This design was run with a modified .lib file in place of the original IHP SG13G2 PDK's. Gate delays, capacitances and power were changed (see the excerpt below), so these are not the results of the original IHP SG13G2. The PDK's .lef, .gds and wire RC files are unchanged.

==> src/rtl/port_tx_drain.sv <==
// Transmit frame drain: pops a length word per frame, streams that many bytes to the MAC over AXI-Stream
// with tlast and an inter-frame gap. Optional macro PORT_TX_PAD_EN zero-pads short frames to 60 bytes.
module port_tx_drain #(
  parameter int LEN_WIDTH  = 16,
  parameter int MAX_LEN    = 1514,
  parameter int IFG_CYCLES = 12
) (
  input  logic                 clk,
  input  logic                 reset,
  input  logic [LEN_WIDTH-1:0] len_dout,
  input  logic                 len_empty,
  output logic                 len_ren,
  input  logic [7:0]           data_dout,
  input  logic                 data_empty,
  output logic                 data_ren,
  output logic [7:0]           tx_axis_tdata,
  output logic                 tx_axis_tvalid,
  output logic                 tx_axis_tlast,
  input  logic                 tx_axis_tready,
  output logic [31:0]          frames_sent,
  output logic [31:0]          frames_dropped,
  output logic                 busy
);

  // Handshake: a beat transfers when tvalid & tready on a rising edge; tvalid never depends on tready
  // and, once raised, holds until accepted unless the byte FIFO runs empty.

  typedef enum logic [1:0] {S_IDLE, S_SEND, S_DROP, S_GAP} state_t;

  localparam int GAP_W = (IFG_CYCLES > 1) ? $clog2(IFG_CYCLES) : 1;
  typedef logic [GAP_W-1:0] gap_t;
  localparam gap_t GAP_LOAD = gap_t'((IFG_CYCLES > 0) ? IFG_CYCLES - 1 : 0);
  localparam logic [31:0] MAX_LEN_U = 32'(MAX_LEN);

  state_t               state, state_next;
  logic [LEN_WIDTH-1:0] remaining;
  gap_t                 gap_cnt;

  logic len_pop, len_zero, len_big;
  logic send_beat, frame_done, drop_pop, drop_done;
  logic padding;

`ifdef PORT_TX_PAD_EN
  logic [5:0] sent_cnt;
  assign padding = (state == S_SEND) && (remaining == '0);
`else
  assign padding = 1'b0;
`endif

  assign len_pop    = (state == S_IDLE) && !len_empty && !reset;
  assign len_zero   = (len_dout == '0);
  assign len_big    = (32'(len_dout) > MAX_LEN_U);
  assign send_beat  = (state == S_SEND) && tx_axis_tvalid && tx_axis_tready;
  assign frame_done = send_beat && tx_axis_tlast;
  assign drop_pop   = (state == S_DROP) && !data_empty;
  assign drop_done  = drop_pop && (remaining == LEN_WIDTH'(1));

  always_ff @(posedge clk) begin
    if (reset) state <= S_IDLE;
    else       state <= state_next;
  end

  always_comb begin
    state_next = state;
    case (state)
      S_IDLE: begin
        if (len_pop) begin
          if (len_zero)     state_next = S_IDLE;
          else if (len_big) state_next = S_DROP;
          else              state_next = S_SEND;
        end
      end
      S_SEND: begin
        if (frame_done) state_next = (IFG_CYCLES == 0) ? S_IDLE : S_GAP;
      end
      S_DROP: begin
        if (drop_done) state_next = S_IDLE;
      end
      S_GAP: begin
        if (gap_cnt == '0) state_next = S_IDLE;
      end
      default: state_next = S_IDLE;
    endcase
  end

  always_comb begin
    len_ren        = 1'b0;
    data_ren       = 1'b0;
    tx_axis_tdata  = 8'h00;
    tx_axis_tvalid = 1'b0;
    tx_axis_tlast  = 1'b0;
    busy           = (state != S_IDLE);
    case (state)
      S_IDLE: len_ren = len_pop;
      S_SEND: begin
`ifdef PORT_TX_PAD_EN
        // Once the stored bytes are exhausted the frame continues with zero fill up to 60 bytes.
        tx_axis_tvalid = padding || !data_empty;
        tx_axis_tdata  = padding ? 8'h00 : data_dout;
        tx_axis_tlast  = tx_axis_tvalid &&
                         (padding ? (sent_cnt == 6'd59)
                                  : ((remaining == LEN_WIDTH'(1)) && (sent_cnt >= 6'd59)));
        data_ren       = tx_axis_tvalid && tx_axis_tready && !padding;
`else
        tx_axis_tvalid = !data_empty;
        tx_axis_tdata  = data_dout;
        tx_axis_tlast  = tx_axis_tvalid && (remaining == LEN_WIDTH'(1));
        data_ren       = tx_axis_tvalid && tx_axis_tready;
`endif
      end
      S_DROP: data_ren = !data_empty;
      default: ;
    endcase
  end

  always_ff @(posedge clk) begin
    if (reset) begin
      remaining      <= '0;
      gap_cnt        <= '0;
      frames_sent    <= '0;
      frames_dropped <= '0;
    end else begin
      if (len_pop) begin
        remaining <= len_dout;
        if (len_zero) frames_dropped <= frames_dropped + 32'd1;
      end
      if (send_beat && !padding && (remaining != '0)) remaining <= remaining - LEN_WIDTH'(1);
      if (frame_done) begin
        frames_sent <= frames_sent + 32'd1;
        gap_cnt     <= GAP_LOAD;
      end
      if (drop_pop && (remaining != '0)) remaining <= remaining - LEN_WIDTH'(1);
      if (drop_done) frames_dropped <= frames_dropped + 32'd1;
      if ((state == S_GAP) && (gap_cnt != '0)) gap_cnt <= gap_cnt - gap_t'(1);
    end
  end

`ifdef PORT_TX_PAD_EN
  // Bytes emitted so far in the current frame, saturating once the minimum size is reached.
  always_ff @(posedge clk) begin
    if (reset) begin
      sent_cnt <= '0;
    end else begin
      if (len_pop) sent_cnt <= '0;
      else if (send_beat && (sent_cnt < 6'd60)) sent_cnt <= sent_cnt + 6'd1;
    end
  end
`endif

endmodule

==> config.mk <==
export PLATFORM = ihp-sg13g2
export DESIGN_NAME = port_tx_drain
export DESIGN_NICKNAME = d
export VERILOG_FILES = /design/src/rtl/port_tx_drain.sv
export SDC_FILE = /design/constraint.sdc
export NUM_CORES = 1
export LEC_CHECK = 0
export ABC_AREA = 0
export BUFFER_PORTS_ARGS = -buffer_cell sg13g2_buf_2
export CAP_MARGIN = 0
export CORE_MARGIN = 35
export CORE_UTILIZATION = 51
export CTS_CLUSTER_DIAMETER = 100
export DETAILED_ROUTE_END_ITERATION = 8
export HOLD_SLACK_MARGIN = 0.15
export LIB_FILES = /design/modified/sg13g2_stdcell_typ_1p20V_25C.lib
export PLACE_DENSITY = 0.82
export SLEW_MARGIN = 5
export SYNTH_ARGS = -nofsm -noshare
export SYNTH_HDL_FRONTEND = slang
export SYNTH_SLANG_ARGS = --single-unit
==> constraint.sdc <==
create_clock -name clk -period 2.7 [get_ports clk]
set_clock_uncertainty 0.05 [all_clocks]
set_input_delay 0.405 -clock clk [delete_from_list [all_inputs] [get_ports clk]]
set_output_delay 0.405 -clock clk [all_outputs]
set_load 0.02 [all_outputs]
==> ihp-sg13g2_excerpts/config.mk <==
# Some lines of ihp-sg13g2/config.mk
# A value set with ?= is a default, which the design's own settings replace.
export DONT_USE_CELLS += \
sg13g2_lgcp_1 \
sg13g2_sighold \
sg13g2_slgcp_1 \
sg13g2_dfrbp_2
export IO_PLACER_V ?= Metal2
export IO_PLACER_H ?= Metal3
export CORE_MARGIN ?= 17.5
export PLACE_DENSITY ?= 0.65
export MIN_ROUTING_LAYER    ?= Metal2
export MAX_ROUTING_LAYER    ?= Metal5
==> ihp-sg13g2_excerpts/tech.lef <==
# Some lines of ihp-sg13g2/lef/sg13g2_tech.lef
LAYER Metal1
  TYPE ROUTING ;
  DIRECTION HORIZONTAL ;
  PITCH 0.42 ;
  WIDTH 0.16 ;
END Metal1
LAYER Metal2
  TYPE ROUTING ;
  DIRECTION VERTICAL ;
  PITCH 0.48 ;
  WIDTH 0.20 ;
END Metal2
LAYER Metal3
  TYPE ROUTING ;
  DIRECTION HORIZONTAL ;
  PITCH 0.42 ;
  WIDTH 0.20 ;
END Metal3
LAYER Metal4
  TYPE ROUTING ;
  DIRECTION VERTICAL ;
  PITCH 0.48 ;
  WIDTH 0.20 ;
END Metal4
LAYER Metal5
  TYPE ROUTING ;
  DIRECTION HORIZONTAL ;
  PITCH 0.42 ;
  WIDTH 0.20 ;
END Metal5
# Some lines of ihp-sg13g2/lef/sg13g2_stdcell.lef
SITE CoreSite
  CLASS CORE ;
  SIZE 0.48 BY 3.78 ;
END CoreSite
==> ihp-sg13g2_excerpts/setRC.tcl <==
# Some lines of ihp-sg13g2/setRC.tcl
# kohm/um and pF/um, for estimates until the routed wires are extracted.
set_layer_rc -layer Metal2 -resistance 2.53519E-03 -capacitance 1.69121E-04
set_layer_rc -layer Metal3 -resistance 1.54329E-03 -capacitance 1.82832E-04
set_layer_rc -layer Metal4 -resistance 6.31424E-04 -capacitance 1.66454E-04
set_layer_rc -layer Metal5 -resistance 6.84051E-04 -capacitance 8.57431E-05
set_wire_rc -signal -resistance 2.07259E-03 -capacitance 1.73072E-04
set_wire_rc -clock -resistance 2.48603E-03 -capacitance 1.44812E-04
==> ihp-sg13g2_excerpts/modified/cells.lib <==
/* modified .lib: these are not the original PDK's values */
/* Excerpt of the modified library that the flow read. Cells: for some kinds of gate, the type with
   the most total area after synthesis of the first run. It also covers part of the worst setup path
   after synthesis of the first run. Some of that path's arcs have their delay table, with only the
   index points near the path's slews and loads. Of an arc's conditions, only those that set its
   delay on the path are kept. Further tables are examples, with their first few index points only.
   Other cells, attributes and tables are omitted. */
/* /design/modified/sg13g2_stdcell_typ_1p20V_25C.lib (modified) */
library (sg13g2_stdcell_typ_1p20V_25C) {
  delay_model : table_lookup;
  capacitive_load_unit (1,pf);
  leakage_power_unit : "1pW";
  time_unit : "1ns";
  voltage_unit : "1V";
  input_threshold_pct_fall : 50;
  input_threshold_pct_rise : 50;
  nom_voltage : 1.2;
  output_threshold_pct_fall : 50;
  output_threshold_pct_rise : 50;
  slew_lower_threshold_pct_fall : 20;
  slew_lower_threshold_pct_rise : 20;
  slew_upper_threshold_pct_fall : 80;
  slew_upper_threshold_pct_rise : 80;
  power_lut_template (POWER_7x7ds1) {
    variable_1 : input_transition_time;
    variable_2 : total_output_net_capacitance;
  }
  lu_table_template (TIMING_DELAY_7x7ds1) {
    variable_1 : input_net_transition;
    variable_2 : total_output_net_capacitance;
  }
  power_lut_template (passive_POWER_7x1ds1) {
    variable_1 : input_transition_time;
  }
  cell (sg13g2_a21oi_1) {
    area : 9.072;
    cell_leakage_power : 117.911;
    pin (Y) {
      direction : "output";
      function : "!((A1*A2)+B1)";
      timing () {
        related_pin : "A1";
        timing_sense : negative_unate;
        timing_type : combinational;
        cell_rise (TIMING_DELAY_7x7ds1) {
          index_1 ("0.0186, 0.0966, 0.174");
          index_2 ("0.001, 0.0234, 0.039");
          values ( \
            "0.0656743, 0.250184, 0.37623", \
            "0.101707, 0.295627, 0.422267", \
            "0.121431, 0.333833, 0.462084" \
          );
        }
      }
      internal_power () {
        related_pin : "B1";
        rise_power (POWER_7x7ds1) {
          index_1 ("0.0186, 0.0966");
          index_2 ("0.001, 0.0234, 0.039");
          values ( \
            "0.00302055, 0.00362321, 0.00356762", \
            "0.00294049, 0.00328801, 0.00335271" \
          );
        }
      }
    }
    pin (A1) {
      direction : "input";
      capacitance : 0.00310434;
    }
    pin (A2) {
      direction : "input";
      capacitance : 0.00314097;
    }
    pin (B1) {
      direction : "input";
      capacitance : 0.00296464;
    }
  }
  cell (sg13g2_and2_1) {
    area : 9.072;
    cell_leakage_power : 222.928;
    pin (X) {
      direction : "output";
      function : "(A*B)";
      timing () {
        related_pin : "A";
        timing_sense : positive_unate;
        timing_type : combinational;
        cell_rise (TIMING_DELAY_7x7ds1) {
          index_1 ("0.0186, 0.0966");
          index_2 ("0.001, 0.0234");
          values ( \
            "0.129943, 0.264761", \
            "0.193035, 0.32976" \
          );
        }
      }
    }
    pin (A) {
      direction : "input";
      capacitance : 0.00294937;
    }
    pin (B) {
      direction : "input";
      capacitance : 0.0029419;
    }
  }
  cell (sg13g2_buf_1) {
    area : 7.2576;
    cell_leakage_power : 87.1504;
    pin (X) {
      direction : "output";
      function : "A";
      timing () {
        related_pin : "A";
        timing_sense : positive_unate;
        timing_type : combinational;
        cell_fall (TIMING_DELAY_7x7ds1) {
          index_1 ("0.0186, 0.0966, 0.174");
          index_2 ("0.001, 0.0234, 0.039");
          values ( \
            "0.105397, 0.215782, 0.285548", \
            "0.170963, 0.284272, 0.35417", \
            "0.210842, 0.326928, 0.397044" \
          );
        }
      }
    }
    pin (A) {
      direction : "input";
      capacitance : 0.00269343;
    }
  }
  cell (sg13g2_dfrbpq_1) {
    area : 48.9888;
    cell_leakage_power : 536.042;
    pin (Q) {
      direction : "output";
      function : "IQ";
      timing () {
        related_pin : "CLK";
        timing_sense : non_unate;
        timing_type : rising_edge;
        cell_rise (TIMING_DELAY_7x7ds1) {
          index_1 ("0.0186, 0.0966, 0.174");
          index_2 ("0.0234, 0.039");
          values ( \
            "0.330118, 0.394659", \
            "0.386956, 0.45167", \
            "0.425023, 0.48972" \
          );
        }
      }
    }
    pin (CLK) {
      direction : "input";
      capacitance : 0.00301895;
      internal_power () {
        rise_power (passive_POWER_7x1ds1) {
          index_1 ("0.0186, 0.0966, 0.174");
          values ( \
            "0.0112677, 0.0108737, 0.0109006" \
          );
        }
      }
    }
    pin (D) {
      direction : "input";
      capacitance : 0.00154739;
    }
    pin (RESET_B) {
      direction : "input";
      capacitance : 0.00554446;
    }
    ff (IQ,IQN) {
      clear : "RESET_B'";
      clocked_on : "CLK";
      next_state : "D";
    }
  }
  cell (sg13g2_inv_1) {
    area : 5.4432;
    cell_leakage_power : 90.7246;
    pin (Y) {
      direction : "output";
      function : "!(A)";
      timing () {
        related_pin : "A";
        timing_sense : negative_unate;
        timing_type : combinational;
        cell_rise (TIMING_DELAY_7x7ds1) {
          index_1 ("0.0186, 0.0966");
          index_2 ("0.001, 0.0234");
          values ( \
            "0.0411294, 0.169794", \
            "0.0796668, 0.254758" \
          );
        }
      }
    }
    pin (A) {
      direction : "input";
      capacitance : 0.0028101;
    }
  }
  cell (sg13g2_mux2_1) {
    area : 18.144;
    cell_leakage_power : 354.728;
    pin (X) {
      direction : "output";
      function : "(!S*A0)+(S*A1)";
      timing () {
        related_pin : "S";
        timing_sense : negative_unate;
        timing_type : combinational;
        when : "(A0 * !A1)";
        cell_fall (TIMING_DELAY_7x7ds1) {
          index_1 ("0.174, 0.3294");
          index_2 ("0.001, 0.0234");
          values ( \
            "0.338216, 0.453518", \
            "0.391619, 0.507085" \
          );
        }
      }
    }
    pin (A0) {
      direction : "input";
      capacitance : 0.00314202;
    }
    pin (A1) {
      direction : "input";
      capacitance : 0.00325961;
    }
    pin (S) {
      direction : "input";
      capacitance : 0.00570685;
    }
  }
  cell (sg13g2_nand4_1) {
    area : 10.8864;
    cell_leakage_power : 108.055;
    pin (Y) {
      direction : "output";
      function : "!(A*B*C*D)";
      timing () {
        related_pin : "D";
        timing_sense : negative_unate;
        timing_type : combinational;
        cell_fall (TIMING_DELAY_7x7ds1) {
          index_1 ("0.174, 0.3294");
          index_2 ("0.001, 0.0234, 0.039");
          values ( \
            "0.150535, 0.372989, 0.519892", \
            "0.181463, 0.421278, 0.571875" \
          );
        }
      }
    }
    pin (A) {
      direction : "input";
      capacitance : 0.0027849;
    }
    pin (B) {
      direction : "input";
      capacitance : 0.00292003;
    }
    pin (C) {
      direction : "input";
      capacitance : 0.0029382;
    }
    pin (D) {
      direction : "input";
      capacitance : 0.00290936;
    }
  }
  cell (sg13g2_nor2_1) {
    area : 7.2576;
    cell_leakage_power : 136.824;
    pin (Y) {
      direction : "output";
      function : "!(A+B)";
    }
    pin (A) {
      direction : "input";
      capacitance : 0.00285824;
    }
    pin (B) {
      direction : "input";
      capacitance : 0.00274392;
    }
  }
  cell (sg13g2_nor3_1) {
    area : 9.072;
    pin (Y) {
      direction : "output";
      function : "!(A+B+C)";
      timing () {
        related_pin : "A";
        timing_sense : negative_unate;
        timing_type : combinational;
        cell_rise (TIMING_DELAY_7x7ds1) {
          index_1 ("0.0966, 0.174");
          index_2 ("0.001, 0.0234, 0.039");
          values ( \
            "0.179095, 0.530222, 0.769916", \
            "0.206274, 0.568195, 0.808264" \
          );
        }
      }
    }
    pin (A) {
      direction : "input";
      capacitance : 0.00283032;
    }
    pin (B) {
      direction : "input";
      capacitance : 0.00284092;
    }
    pin (C) {
      direction : "input";
      capacitance : 0.00272483;
    }
  }
  cell (sg13g2_nor4_2) {
    area : 21.7728;
    pin (Y) {
      direction : "output";
      function : "!(A+B+C+D)";
      timing () {
        related_pin : "D";
        timing_sense : negative_unate;
        timing_type : combinational;
        cell_rise (TIMING_DELAY_7x7ds1) {
          index_1 ("0.0966, 0.174");
          index_2 ("0.001, 0.0468, 0.078");
          values ( \
            "0.15144, 0.639679, 0.964173", \
            "0.182718, 0.687463, 1.01164" \
          );
        }
      }
    }
    pin (A) {
      direction : "input";
      capacitance : 0.00541335;
    }
    pin (B) {
      direction : "input";
      capacitance : 0.00537413;
    }
    pin (C) {
      direction : "input";
      capacitance : 0.00533174;
    }
    pin (D) {
      direction : "input";
      capacitance : 0.00520193;
    }
  }
  cell (sg13g2_o21ai_1) {
    area : 9.072;
    cell_leakage_power : 158.3;
    pin (Y) {
      direction : "output";
      function : "!((A1+A2)*B1)";
      timing () {
        related_pin : "A1";
        timing_sense : negative_unate;
        timing_type : combinational;
        cell_rise (TIMING_DELAY_7x7ds1) {
          index_1 ("0.0186, 0.0966");
          index_2 ("0.001, 0.0234");
          values ( \
            "0.126999, 0.424891", \
            "0.181162, 0.486461" \
          );
        }
      }
    }
    pin (A1) {
      direction : "input";
      capacitance : 0.0028321;
    }
    pin (A2) {
      direction : "input";
      capacitance : 0.0028061;
    }
    pin (B1) {
      direction : "input";
      capacitance : 0.00269609;
    }
  }
  cell (sg13g2_or3_1) {
    area : 12.7008;
    cell_leakage_power : 109.731;
    pin (X) {
      direction : "output";
      function : "(A+B+C)";
      timing () {
        related_pin : "A";
        timing_sense : positive_unate;
        timing_type : combinational;
        cell_rise (TIMING_DELAY_7x7ds1) {
          index_1 ("0.0186, 0.0966");
          index_2 ("0.001, 0.0234");
          values ( \
            "0.0884423, 0.18111", \
            "0.144456, 0.237663" \
          );
        }
      }
      internal_power () {
        related_pin : "C";
        rise_power (POWER_7x7ds1) {
          index_1 ("0.0186, 0.0966, 0.174");
          index_2 ("0.001, 0.0234");
          values ( \
            "0.00683196, 0.00737867", \
            "0.00649675, 0.00690415", \
            "0.00641349, 0.00668278" \
          );
        }
      }
    }
    pin (A) {
      direction : "input";
      capacitance : 0.0025164;
    }
    pin (B) {
      direction : "input";
      capacitance : 0.0024518;
    }
    pin (C) {
      direction : "input";
      capacitance : 0.00233099;
    }
  }
  cell (sg13g2_tiehi) {
    area : 7.2576;
    cell_leakage_power : 63.8727;
    pin (L_HI) {
      direction : "output";
      function : "1";
    }
  }
  cell (sg13g2_xnor2_1) {
    area : 14.5152;
    cell_leakage_power : 253.197;
    pin (Y) {
      direction : "output";
      function : "!(A^B)";
      timing () {
        related_pin : "A";
        timing_sense : non_unate;
        timing_type : combinational;
        cell_rise (TIMING_DELAY_7x7ds1) {
          index_1 ("0.0186, 0.0966");
          index_2 ("0.001, 0.0234, 0.039");
          values ( \
            "0.0897536, 0.307585, 0.455973", \
            "0.135197, 0.360662, 0.50965" \
          );
        }
      }
    }
    pin (A) {
      direction : "input";
      capacitance : 0.00505961;
    }
    pin (B) {
      direction : "input";
      capacitance : 0.00457948;
    }
  }
}
The following results are with the modified .lib, not the original.
# [Cells and area after synthesis of the first run, for the excerpt's cell types]
[synth_cell_usage] cell="dfrbpq_1" n=86 area_um2=4213.0
[synth_cell_usage] cell="or3_1" n=43 area_um2=546.1
[synth_cell_usage] cell="a21oi_1" n=58 area_um2=526.2
[synth_cell_usage] cell="o21ai_1" n=50 area_um2=453.6
[synth_cell_usage] cell="nor2_1" n=49 area_um2=355.6
[synth_cell_usage] cell="mux2_1" n=18 area_um2=326.6
[synth_cell_usage] cell="nand4_1" n=27 area_um2=293.9
[synth_cell_usage] cell="buf_1" n=26 area_um2=188.7
[synth_cell_usage] cell="nor3_1" n=17 area_um2=154.2
[synth_cell_usage] cell="nor4_2" n=7 area_um2=152.4
[synth_cell_usage] cell="and2_1" n=15 area_um2=136.1
[synth_cell_usage] cell="inv_1" n=25 area_um2=136.1
[synth_cell_usage] cell="xnor2_1" n=6 area_um2=87.1
[synth_cell_usage] cell="tiehi" n=1 area_um2=7.3
[synth_cell_usage] cell="other types (20)" n=171 area_um2=1841.3
[synth_cell_usage] cell="all cells" n=599 area_um2=9418.2

# [Cell delays on the worst setup path before layout of the first run]
# Ideal clock, no wire load.
[synth_path_start] path_type="reg-to-reg" launch_clk_at_ns=0.0000
[synth_path_arcs] cell="dfrbpq_1" arc="CLK to Q" edge_in_out="rise to rise" input_transition_ns=0.0000 fanout=6 load_pF=0.0343 arc_delay_ns=0.3616 t_out_ns=0.3616
[synth_path_arcs] cell="nand4_1" arc="B to Y" edge_in_out="rise to fall" input_transition_ns=0.2187 fanout=1 load_pF=0.0027 arc_delay_ns=0.1646 t_out_ns=0.5262
[synth_path_arcs] cell="buf_1" arc="A to X" edge_in_out="fall to fall" input_transition_ns=0.1146 fanout=5 load_pF=0.0167 arc_delay_ns=0.2599 t_out_ns=0.7861
[synth_path_arcs] cell="nor3_1" arc="A to Y" edge_in_out="fall to rise" input_transition_ns=0.1235 fanout=1 load_pF=0.0030 arc_delay_ns=0.2207 t_out_ns=1.0068
[synth_path_arcs] cell="nand4_1" arc="D to Y" edge_in_out="rise to fall" input_transition_ns=0.1802 fanout=1 load_pF=0.0027 arc_delay_ns=0.1683 t_out_ns=1.1751
[synth_path_arcs] cell="buf_1" arc="A to X" edge_in_out="fall to fall" input_transition_ns=0.1142 fanout=4 load_pF=0.0134 arc_delay_ns=0.2434 t_out_ns=1.4184
[synth_path_arcs] cell="buf_2" arc="A to X" edge_in_out="fall to fall" input_transition_ns=0.1055 fanout=10 load_pF=0.0454 arc_delay_ns=0.3222 t_out_ns=1.7407
[synth_path_arcs] cell="nor4_2" arc="D to Y" edge_in_out="fall to rise" input_transition_ns=0.1616 fanout=1 load_pF=0.0058 arc_delay_ns=0.2299 t_out_ns=1.9705
[synth_path_arcs] cell="mux2_1" arc="S to X" edge_in_out="rise to fall" input_transition_ns=0.2222 fanout=1 load_pF=0.0016 arc_delay_ns=0.3577 t_out_ns=2.3282
[synth_capture] t_arrival_ns=2.3282 t_required_ns=2.4544 slack_ns=0.1262

The following results are with the modified .lib, not the original.
==> results of run 1 <==
-- per-layer routing --
layer   global-route usage  part of all wire  up-vias
Metal5                   0           0.00047        -
Metal4            0.002167             0.048        2
Metal3             0.09754              0.40      233
Metal2              0.1859              0.55     2459
Metal1                   -                 -     2713
-- cells by family after synthesis --
family | after synthesis | synth area share
AO/OA/AOI/OAI | 131 | 0.1350
XOR/XNOR | 8 | 0.01233
buffers and inverters | 73 | 0.06126
flip-flops | 86 | 0.4473
multiplexers | 18 | 0.03468
other | 1 | 0.0007706
AND/OR/NAND/NOR | 282 | 0.3086
-- final cells by class --
class,instances,area share
Clock buffer,27,0.03883
Timing Repair Buffer,225,0.1807
Multi-Input combinational cell,439,0.3785
Inverter,25,0.01211
Tie cell,86,0.05021
Sequential cell,86,0.3397
-- worst min-delay path: stages --
cell and delay (ns):
buf_2 0.13, buf_1 0.19, a22oi_1 0.17, a21oi_1 0.11
-- cell usage after synthesis (all sizes together) --
master,count,area share
buf,48,0.047
a221oi,8,0.012
nand2,29,0.022
nor2,50,0.039
nor2b,15,0.014
nand3b,5,0.0067
nor3,27,0.034
or3,43,0.058
or2,4,0.0039
nand2b,4,0.0039
and2,15,0.014
inv,25,0.014
dfrbpq,86,0.45
a21o,7,0.0094
and4,4,0.0062
nand3,26,0.025
tiehi,1,0.00077
xor2,2,0.0031
and3,5,0.0067
o21ai,50,0.048
nor4,21,0.032
nand4,27,0.031
a22oi,8,0.0092
xnor2,6,0.0092
mux2,18,0.035
or4,7,0.011
a21oi,58,0.056
-- power breakdown --
part,internal (uW),switching (uW)
logic,139,168
registers,1760,14.7
clock network,630,370
total,2530,553
-- repair_timing --
action	4_1_cts	5_1_grt
endpoints found under the hold margin	15	0
resized for setup	21	23
pin swaps	10	14
setup buffers	11	19
hold buffers	14	0
endpoints found under the setup margin	29	75
-- flip-flops by register name (all words and copies together), names as in the netlist --
register / flops
frames_dropped: 32
frames_sent: 32
gap_cnt: 4
remaining: 16
state: 2
-- final timing paths --
kind	startpoint	end	depth (start not counted)
setup / recovery	remaining[9]	frames_sent[29]	7
hold reg to reg	remaining[11]	remaining[11]	2
setup reg to reg	remaining[9]	frames_sent[29]	7
hold / removal	len_dout[2]	remaining[2]	4
-- per-stage QoR --
step                worst slack, ns  cells  hold slack, ns  power, uW
floorplan                    0.1262    684          0.3697       1989
global placement           -0.02876    826          0.4061       2055
detailed placement          -0.1744    826          0.4292       2065
CTS                         -0.1554    875          0.1585       3064
global route                -0.2823    888          0.1684       3167
finish                      -0.1302    888          0.2113       3081
==> impl_metrics.csv, run 1 <==
group,metric,value,unit
detailed_routing,drt_iter0_drc,297,
worst_setup_path,rrSetupSlack,-0.13,ns
timing,rsz0062_at_grt,"yes",
timing,slew_violations,0,
power,ir_drop,3319,uV
layout,final_common_cell,"buf_2",
detailed_routing,drc,0,
floorplanning,initial_utilization,0.5241,
timing,setup_slack,-0.1302,ns
floorplanning,rows,35,
detailed_routing,wl_per_cell,26.21,um
floorplanning,fp.coreArea,17970,sq um
grt,grtUsageTotal,0.06897,
detailed_routing,wl_metal3,9272,um
worst_setup_path,end_kind,"flop",
floorplanning,die-area,42390,sq um
timing,setup_viol_count_final,15,
power,p_per_area,247.9,nW/um^2
hold_path,hp-class,"input pin to flop",
grt,grt_pass1_vias,5081,
clock_tree,clkTransAtPathRegs,0.09,ns
worst_setup_path,criticalPathCategory,"flop to flop",
clock_tree,tritoncts,"built",
detailed_routing,firstDrtPassIters,5,
timing,fin_crit,2.830,ns
worst_setup_path,critPathTopFamily,"simple AND/OR/NAND/NOR gates",
run_status,violations,"max-fanout violations, negative setup slack",
worst_setup_path,crit_chain,"or4_1 -> nor4_2 -> nand3_1 -> buf_8 -> buf_16 -> nor4_2 -> mux2_1",
yosys,synth_cell_types,34,
layout,diodes,0,
timing,max_slew_margin,0.6970,
layout,syn2layout_area_growth,31.98,%
layout,nFillCells,881,
clock_tree,clockRootBuffer,"buf_4",
grt,gr-total-overflow,0,
worst_setup_path,cp-start-kind,"flop",
yosys,netlist_instances,599,
layout,utilization,0.6917,
timing,tightest_slew,0.7597,ns
worst_setup_path,cp_common_cell,"nor4_2",
grt,grt_max_degree,17,
yosys,synth.avg_cell_area,15.72,sq um
layout,drive_gt1_frac,0.2162,
layout,multi_input_area,4705,sq um
detailed_routing,via_count,5407,
detailed_routing,wl_metal2,12890,um
placement,dp_hpwl,17800,um
yosys,synth_seq_cells,86,
worst_setup_path,cp.arrival,3.40,ns
layout,layout_common_cells,"buf_2 (122), tiehi (86), buf_1 (84), dfrbpq_1 (81), a21oi_1 (57)",
placement,numPortBuffers,105,
timing,final.setup.tns,-0.9432,ns
run_status,outcome,"finished, violations left",
worst_setup_path,crit_slowest_cell,"mux2_1",
timing,max_freq,353.3,MHz
worst_setup_path,cpPeakStageDelay,0.39,ns
timing,timing.final.crit_share,1.048,
yosys,netlist_area,9419,sq um
worst_setup_path,crit_fanout,8,
yosys,seq_area_frac_synth,0.4473,
detailed_routing,viasPerCell,6.089,
layout,final_area,12430,sq um
floorplanning,die_y,205.9,um
detailed_routing,drtAntennaViolNets,0,
placement,dpl_cell_area,11230,sq um
floorplanning,fp.dieW,205.9,um
clock_tree,clkSinkCount,86,
timing,fanout_violations,1,
floorplanning,taps,0,
layout,layout.nets,909,
clock_tree,clock_latency,0.80,ns
yosys,yosys_warnings,1,
clock_tree,cts_buffer_depth,2,
placement,place_congestion,0.5914,
timing,finalHoldViolCount,0,
detailed_routing,metal4_length,1108,um
clock_tree,h-tree-depth,4,
flow_run,maxCapViolCount,0,
layout,area.sequential,4222,sq um
worst_setup_path,path_buf_inv,2,
clock_tree,cts_buffers,17,
detailed_routing,wirelength,23280,um
floorplanning,ios,106,
power,power_leakage,0.4483,uW
grt,grt_pass1_wl,34360,um
worst_setup_path,cp.required,3.27,ns
grt,antenna_found_initial,0,
Power figures use the tool's default switching activity.
==> inputs of run 2 (changes only) <==
Settings changed: CORE_ASPECT_RATIO set to 1.1, SETUP_SLACK_MARGIN set to 0.05.
The following results are with the modified .lib, not the original.
==> impl_metrics.csv, run 2 (synthesized netlist as in run 1, its figures left out) <==
group,metric,value,unit
detailed_routing,wl_metal3,9081,um
layout,utilization,0.7329,
floorplanning,initial_utilization,0.5360,
clock_tree,clock_latency,0.82,ns
run_status,outcome,"finished, violations left",
layout,final_area,12880,sq um
timing,max_slew_margin,0.7303,
timing,slew_violations,0,
worst_setup_path,cp.arrival,3.57,ns
layout,layout_common_cells,"buf_2 (115), tiehi (86), dfrbpq_1 (81), buf_1 (77), a21oi_1 (56)",
layout,stdcell_count,895,
timing,setup_viol_count_final,50,
floorplanning,fp.coreArea,17570,sq um
timing,rsz0062_at_grt,"yes",
detailed_routing,drtAntennaViolNets,0,
detailed_routing,wl_metal2,13370,um
power,total_power,3097,uW
clock_tree,clkSinkCount,86,
detailed_routing,firstDrtPassIters,4,
clock_tree,cts_buffer_depth,2,
timing,finalHoldViolCount,0,
power,power_leakage,0.4150,uW
floorplanning,die-area,42410,sq um
clock_tree,clockRootBuffer,"buf_4",
clock_tree,cts_buffers,17,
timing,fanout_violations,1,
power,p_per_area,240.5,nW/um^2
detailed_routing,drt_iter0_drc,410,
layout,layout.nets,916,
placement,numPortBuffers,105,
layout,syn2layout_area_growth,36.72,%
grt,gr-total-overflow,0,
detailed_routing,wirelength,24170,um
timing,fin_crit,2.961,ns
clock_tree,clkTransAtPathRegs,0.10,ns
power,ir_drop,2775,uV
detailed_routing,wl_per_cell,27.00,um
worst_setup_path,crit_fanout,8,
flow_run,maxCapViolCount,0,
floorplanning,die_y,212.5,um
worst_setup_path,cp-start-kind,"flop",
detailed_routing,drc,0,
worst_setup_path,cp.required,3.31,ns
worst_setup_path,criticalPathCategory,"flop to flop",
timing,setup_slack,-0.2613,ns
grt,grt_max_degree,17,
run_status,violations,"max-fanout violations, negative setup slack",
clock_tree,h-tree-depth,4,
clock_tree,tritoncts,"built",
timing,max_freq,337.7,MHz
grt,grt_pass1_vias,5263,
placement,dpl_cell_area,11270,sq um
floorplanning,fp.dieW,199.6,um
floorplanning,ios,106,
floorplanning,taps,0,
detailed_routing,viasPerCell,6.143,
layout,diodes,0,
timing,timing.final.crit_share,1.097,
hold_path,hp-class,"input pin to flop",
layout,final_common_cell,"buf_2",
placement,place_congestion,0.5348,
grt,grtUsageTotal,0.07275,
grt,grt_pass1_wl,35660,um
floorplanning,rows,36,
detailed_routing,metal4_length,1673,um
timing,tightest_slew,0.6762,ns
worst_setup_path,end_kind,"flop",
placement,dp.cells,830,
layout,largestRegisters,"frames_dropped x32, frames_sent x32, remaining x16",
layout,drive_gt1_frac,0.2335,
placement,dp_hpwl,17220,um
detailed_routing,via_count,5498,
grt,antenna_found_initial,0,
run 2: cell types whose count changed in the layout (fill, tap and decap cells not counted), moves of 3 or more:
cell and delta:
nor2_1 -3, buf_16 +3, buf_2 -7, buf_8 +17, buf_1 -7, nor2_2 +3
run 2: repair_timing:
item	in CTS	in global routing
hold buffers	15	0
setup buffers	14	12
gates resized for setup	47	37
setup endpoints to repair	32	83
pin swaps	30	32
endpoints found under the hold margin	19	0
run 2: path summary, 6_finish.rpt:
path                                    start              end  slack (ns)  cells after the start
worst min-delay path             len_dout[10]    remaining[10]        0.22                      4
worst min register to register  remaining[10]    remaining[10]        0.48                      2
worst max register to register  remaining[11]  frames_sent[31]       -0.26                      8
worst max-delay path            remaining[11]  frames_sent[31]       -0.26                      8
run 2: power by group:
group	switching, uW	internal, uW
Combinational	169	150
Clock	370	634
Sequential	15.9	1760
Total	555	2540
run 2: per-layer routing:
layer	vias to the layer above	track usage	share of wire
Metal5	-	0	0.0016
Metal4	10	0.003085	0.069
Metal3	262	0.09977	0.38
Metal2	2488	0.1986	0.55
Metal1	2738	-	-
run 2: per-stage QoR:
step	setup WS, ns	TNS [ns]	hold slack, ns
after CTS	-0.2247	-0.3700	0.1643
after detailed placement	-0.3505	-2.788	0.4124
after global routing	-0.3988	-11.43	0.1871
after global placement	-0.008650	-0.008650	0.4051
final	-0.2613	-4.747	0.2229
after floorplan	0.1262	0	0.3697
run 2: critical path, stage by stage (launching register included):
cell,delay (ns)
dfrbpq_2,0.33
or4_1,0.40
nor4_2,0.30
buf_1,0.30
nand3_1,0.18
buf_8,0.32
buf_8,0.22
nor4_2,0.28
mux2_1,0.40
run 2: final cells by class:
type	instances	area, sq um
clock buffer	27	482.6
fill	750	4694
inverter	25	154.2
multi-input combinational	439	4708
sequential	86	4222
tie	86	624.2
timing repair buffer	232	2685
==> inputs of run 3 (changes only) <==
Settings changed: CORE_UTILIZATION 51 to 50, PLACE_DENSITY 0.82 to 0.81.
The following results are with the modified .lib, not the original.
==> impl_metrics.csv, run 3 (synthesized netlist as in run 1, its figures left out) <==
group,metric,value,unit
worst_setup_path,crit_start,"remaining[3]",
worst_setup_path,reg2reg_to,"frames_sent[22]",
detailed_routing,drc,0,
clock_tree,clockRootBuffer,"buf_8",
floorplanning,rows,37,
grt,grt_pass1_vias,5241,
timing,hold_ws,0.2131,ns
layout,stdcell_count,897,
layout,drive_gt1_frac,0.2330,
worst_setup_path,cp-start-kind,"flop",
detailed_routing,metal4_length,1585,um
timing,setup_viol_count_final,63,
grt,antenna_found_initial,0,
layout,final_area,13390,sq um
hold_path,hold_start,"len_dout[5]",
worst_setup_path,critPathTopFamily,"buffers and inverters",
flow_run,maxCapViolCount,0,
worst_setup_path,crit_chain,"or4_1 -> buf_1 -> nor4_2 -> buf_2 -> nand3_1 -> buf_8 -> buf_16 -> buf_16 -> nor3_2 -> mux2_1",
timing,max_slew_margin,0.7034,
worst_setup_path,crit_fanout,5,
worst_setup_path,criticalPathCategory,"flop to flop",
clock_tree,clkSinkCount,86,
timing,setup_slack,-0.5180,ns
worst_setup_path,cp.required,3.18,ns
worst_setup_path,rrSetupSlack,-0.52,ns
detailed_routing,viasPerCell,6.220,
timing,final.setup.tns,-11.05,ns
layout,syn2layout_area_growth,42.13,%
timing,fin_crit,3.218,ns
layout,diodes,0,
timing,finalHoldViolCount,0,
timing,slew_violations,0,
worst_setup_path,end_kind,"flop",
placement,dpl_cell_area,11330,sq um
clock_tree,tritoncts,"built",
hold_path,hp-class,"input pin to flop",
hold_path,hold-path-cell-count,4,
grt,grtUsageTotal,0.07340,
floorplanning,die_y,213.9,um
worst_setup_path,cp_common_cell,"buf_16",
worst_setup_path,cpPeakStageDelay,0.42,ns
worst_setup_path,crit_slowest_cell,"mux2_1",
detailed_routing,wl_per_cell,27.92,um
worst_setup_path,path_buf_inv,5,
clock_tree,cts_buffer_depth,2,
floorplanning,taps,0,
layout,final_common_cell,"buf_2",
detailed_routing,wl_metal2,14270,um
floorplanning,fp.coreArea,18260,sq um
grt,gr-total-overflow,0,
timing,fanout_violations,1,
detailed_routing,drtAntennaViolNets,0,
layout,layout.nets,918,
clock_tree,clkTransAtPathRegs,0.08,ns
timing,timing.final.crit_share,1.192,
worst_setup_path,reg2regPathDepth,10,
worst_setup_path,cp.arrival,3.70,ns
grt,grt_pass1_wl,36180,um
floorplanning,ios,106,
placement,place_congestion,0.5392,
run_status,violations,"max-fanout violations, negative setup slack",
clock_tree,cts_buffers,17,
timing,rsz0062_at_grt,"yes",
placement,numPortBuffers,105,
clock_tree,h-tree-depth,4,
worst_setup_path,r2r_start,"remaining[3]",
detailed_routing,wl_metal3,9165,um
power,ir_drop,6351,uV
layout,largestRegisters,"frames_dropped x32, frames_sent x32, remaining x16",
timing,max_freq,310.8,MHz
run_status,outcome,"finished, violations left",
floorplanning,initial_utilization,0.5158,
power,p_per_area,281.9,nW/um^2
detailed_routing,drt_iter0_drc,381,
grt,grt_max_degree,17,
clock_tree,clock_latency,0.73,ns
placement,dp.cells,834,
layout,layout_common_cells,"buf_2 (117), tiehi (86), buf_1 (86), dfrbpq_1 (84), a21oi_1 (54)",
timing,tightest_slew,0.7438,ns
detailed_routing,firstDrtPassIters,6,
floorplanning,fp.dieW,200.9,um
detailed_routing,wirelength,25050,um
power,power_leakage,0.4436,uW
detailed_routing,via_count,5579,
placement,dp_hpwl,17630,um
hold_path,holdPathEnd,"remaining[5]",
floorplanning,die-area,42970,sq um
==> run 3: cell count changes in the layout (fill, tap and decap cells not counted), sizes merged <==
cell / change
buf: +13
dlygate4sd3: -11
==> run 3: per-stage QoR <==
stage	total power, uW	utilization	worst slack [ns]
floorplan	1989	-	0.1262
global placement	2057	0.6203	-0.04915
detailed placement	2065	0.6203	-0.2191
CTS	3730	0.7105	-0.4269
global route	3864	0.7331	-0.6156
finish	3774	0.7331	-0.5180
==> run 3: area by class of cell <==
class	count	area [sq um]
flip-flops and latches	86	4217
clock buffers	27	840.1
tie cells	86	624.2
multi-input cells	439	4727
inverters	25	150.6
repair buffers	234	2829
fillers	745	4873
==> run 3: worst min-delay path, delay by kind of cell <==
| family | cells | cell delay (ns) |
|---|---|---|
| compound gates | 2 | 0.24 |
| buf+inv | 2 | 0.28 |
==> run 3: per-layer routing <==
| metal | GRT usage | vias up | part of all wire |
|---|---|---|---|
| Metal1 | - | 2736 | - |
| Metal2 | 0.2054 | 2552 | 0.57 |
| Metal3 | 0.09839 | 285 | 0.37 |
| Metal4 | 0.001125 | 6 | 0.063 |
| Metal5 | 0 | - | 0.0011 |
==> run 3: how the worst max path moves through the flow <==
stage,end,cells past startpoint
floorplan,frames_sent[28],8
global placement,frames_sent[30],6
detailed placement,frames_dropped[6],8
CTS,tx_axis_tlast,6
global route,frames_sent[22],10
finish,frames_sent[22],10
==> run 3: what timing repair did <==
| item | in CTS | in global routing |
|---|---|---|
| setup buffers | 20 | 15 |
| hold buffers | 4 | 0 |
| pin swaps | 49 | 45 |
| resized for setup | 59 | 30 |
| endpoints found under the hold margin | 4 | 0 |
| setup endpoints to repair | 44 | 83 |
==> run 3: where the power goes <==
part | internal, uW | switching, uW
combinational | 176 | 187
sequential | 1760 | 10.9
clock | 1170 | 463
total | 3110 | 661
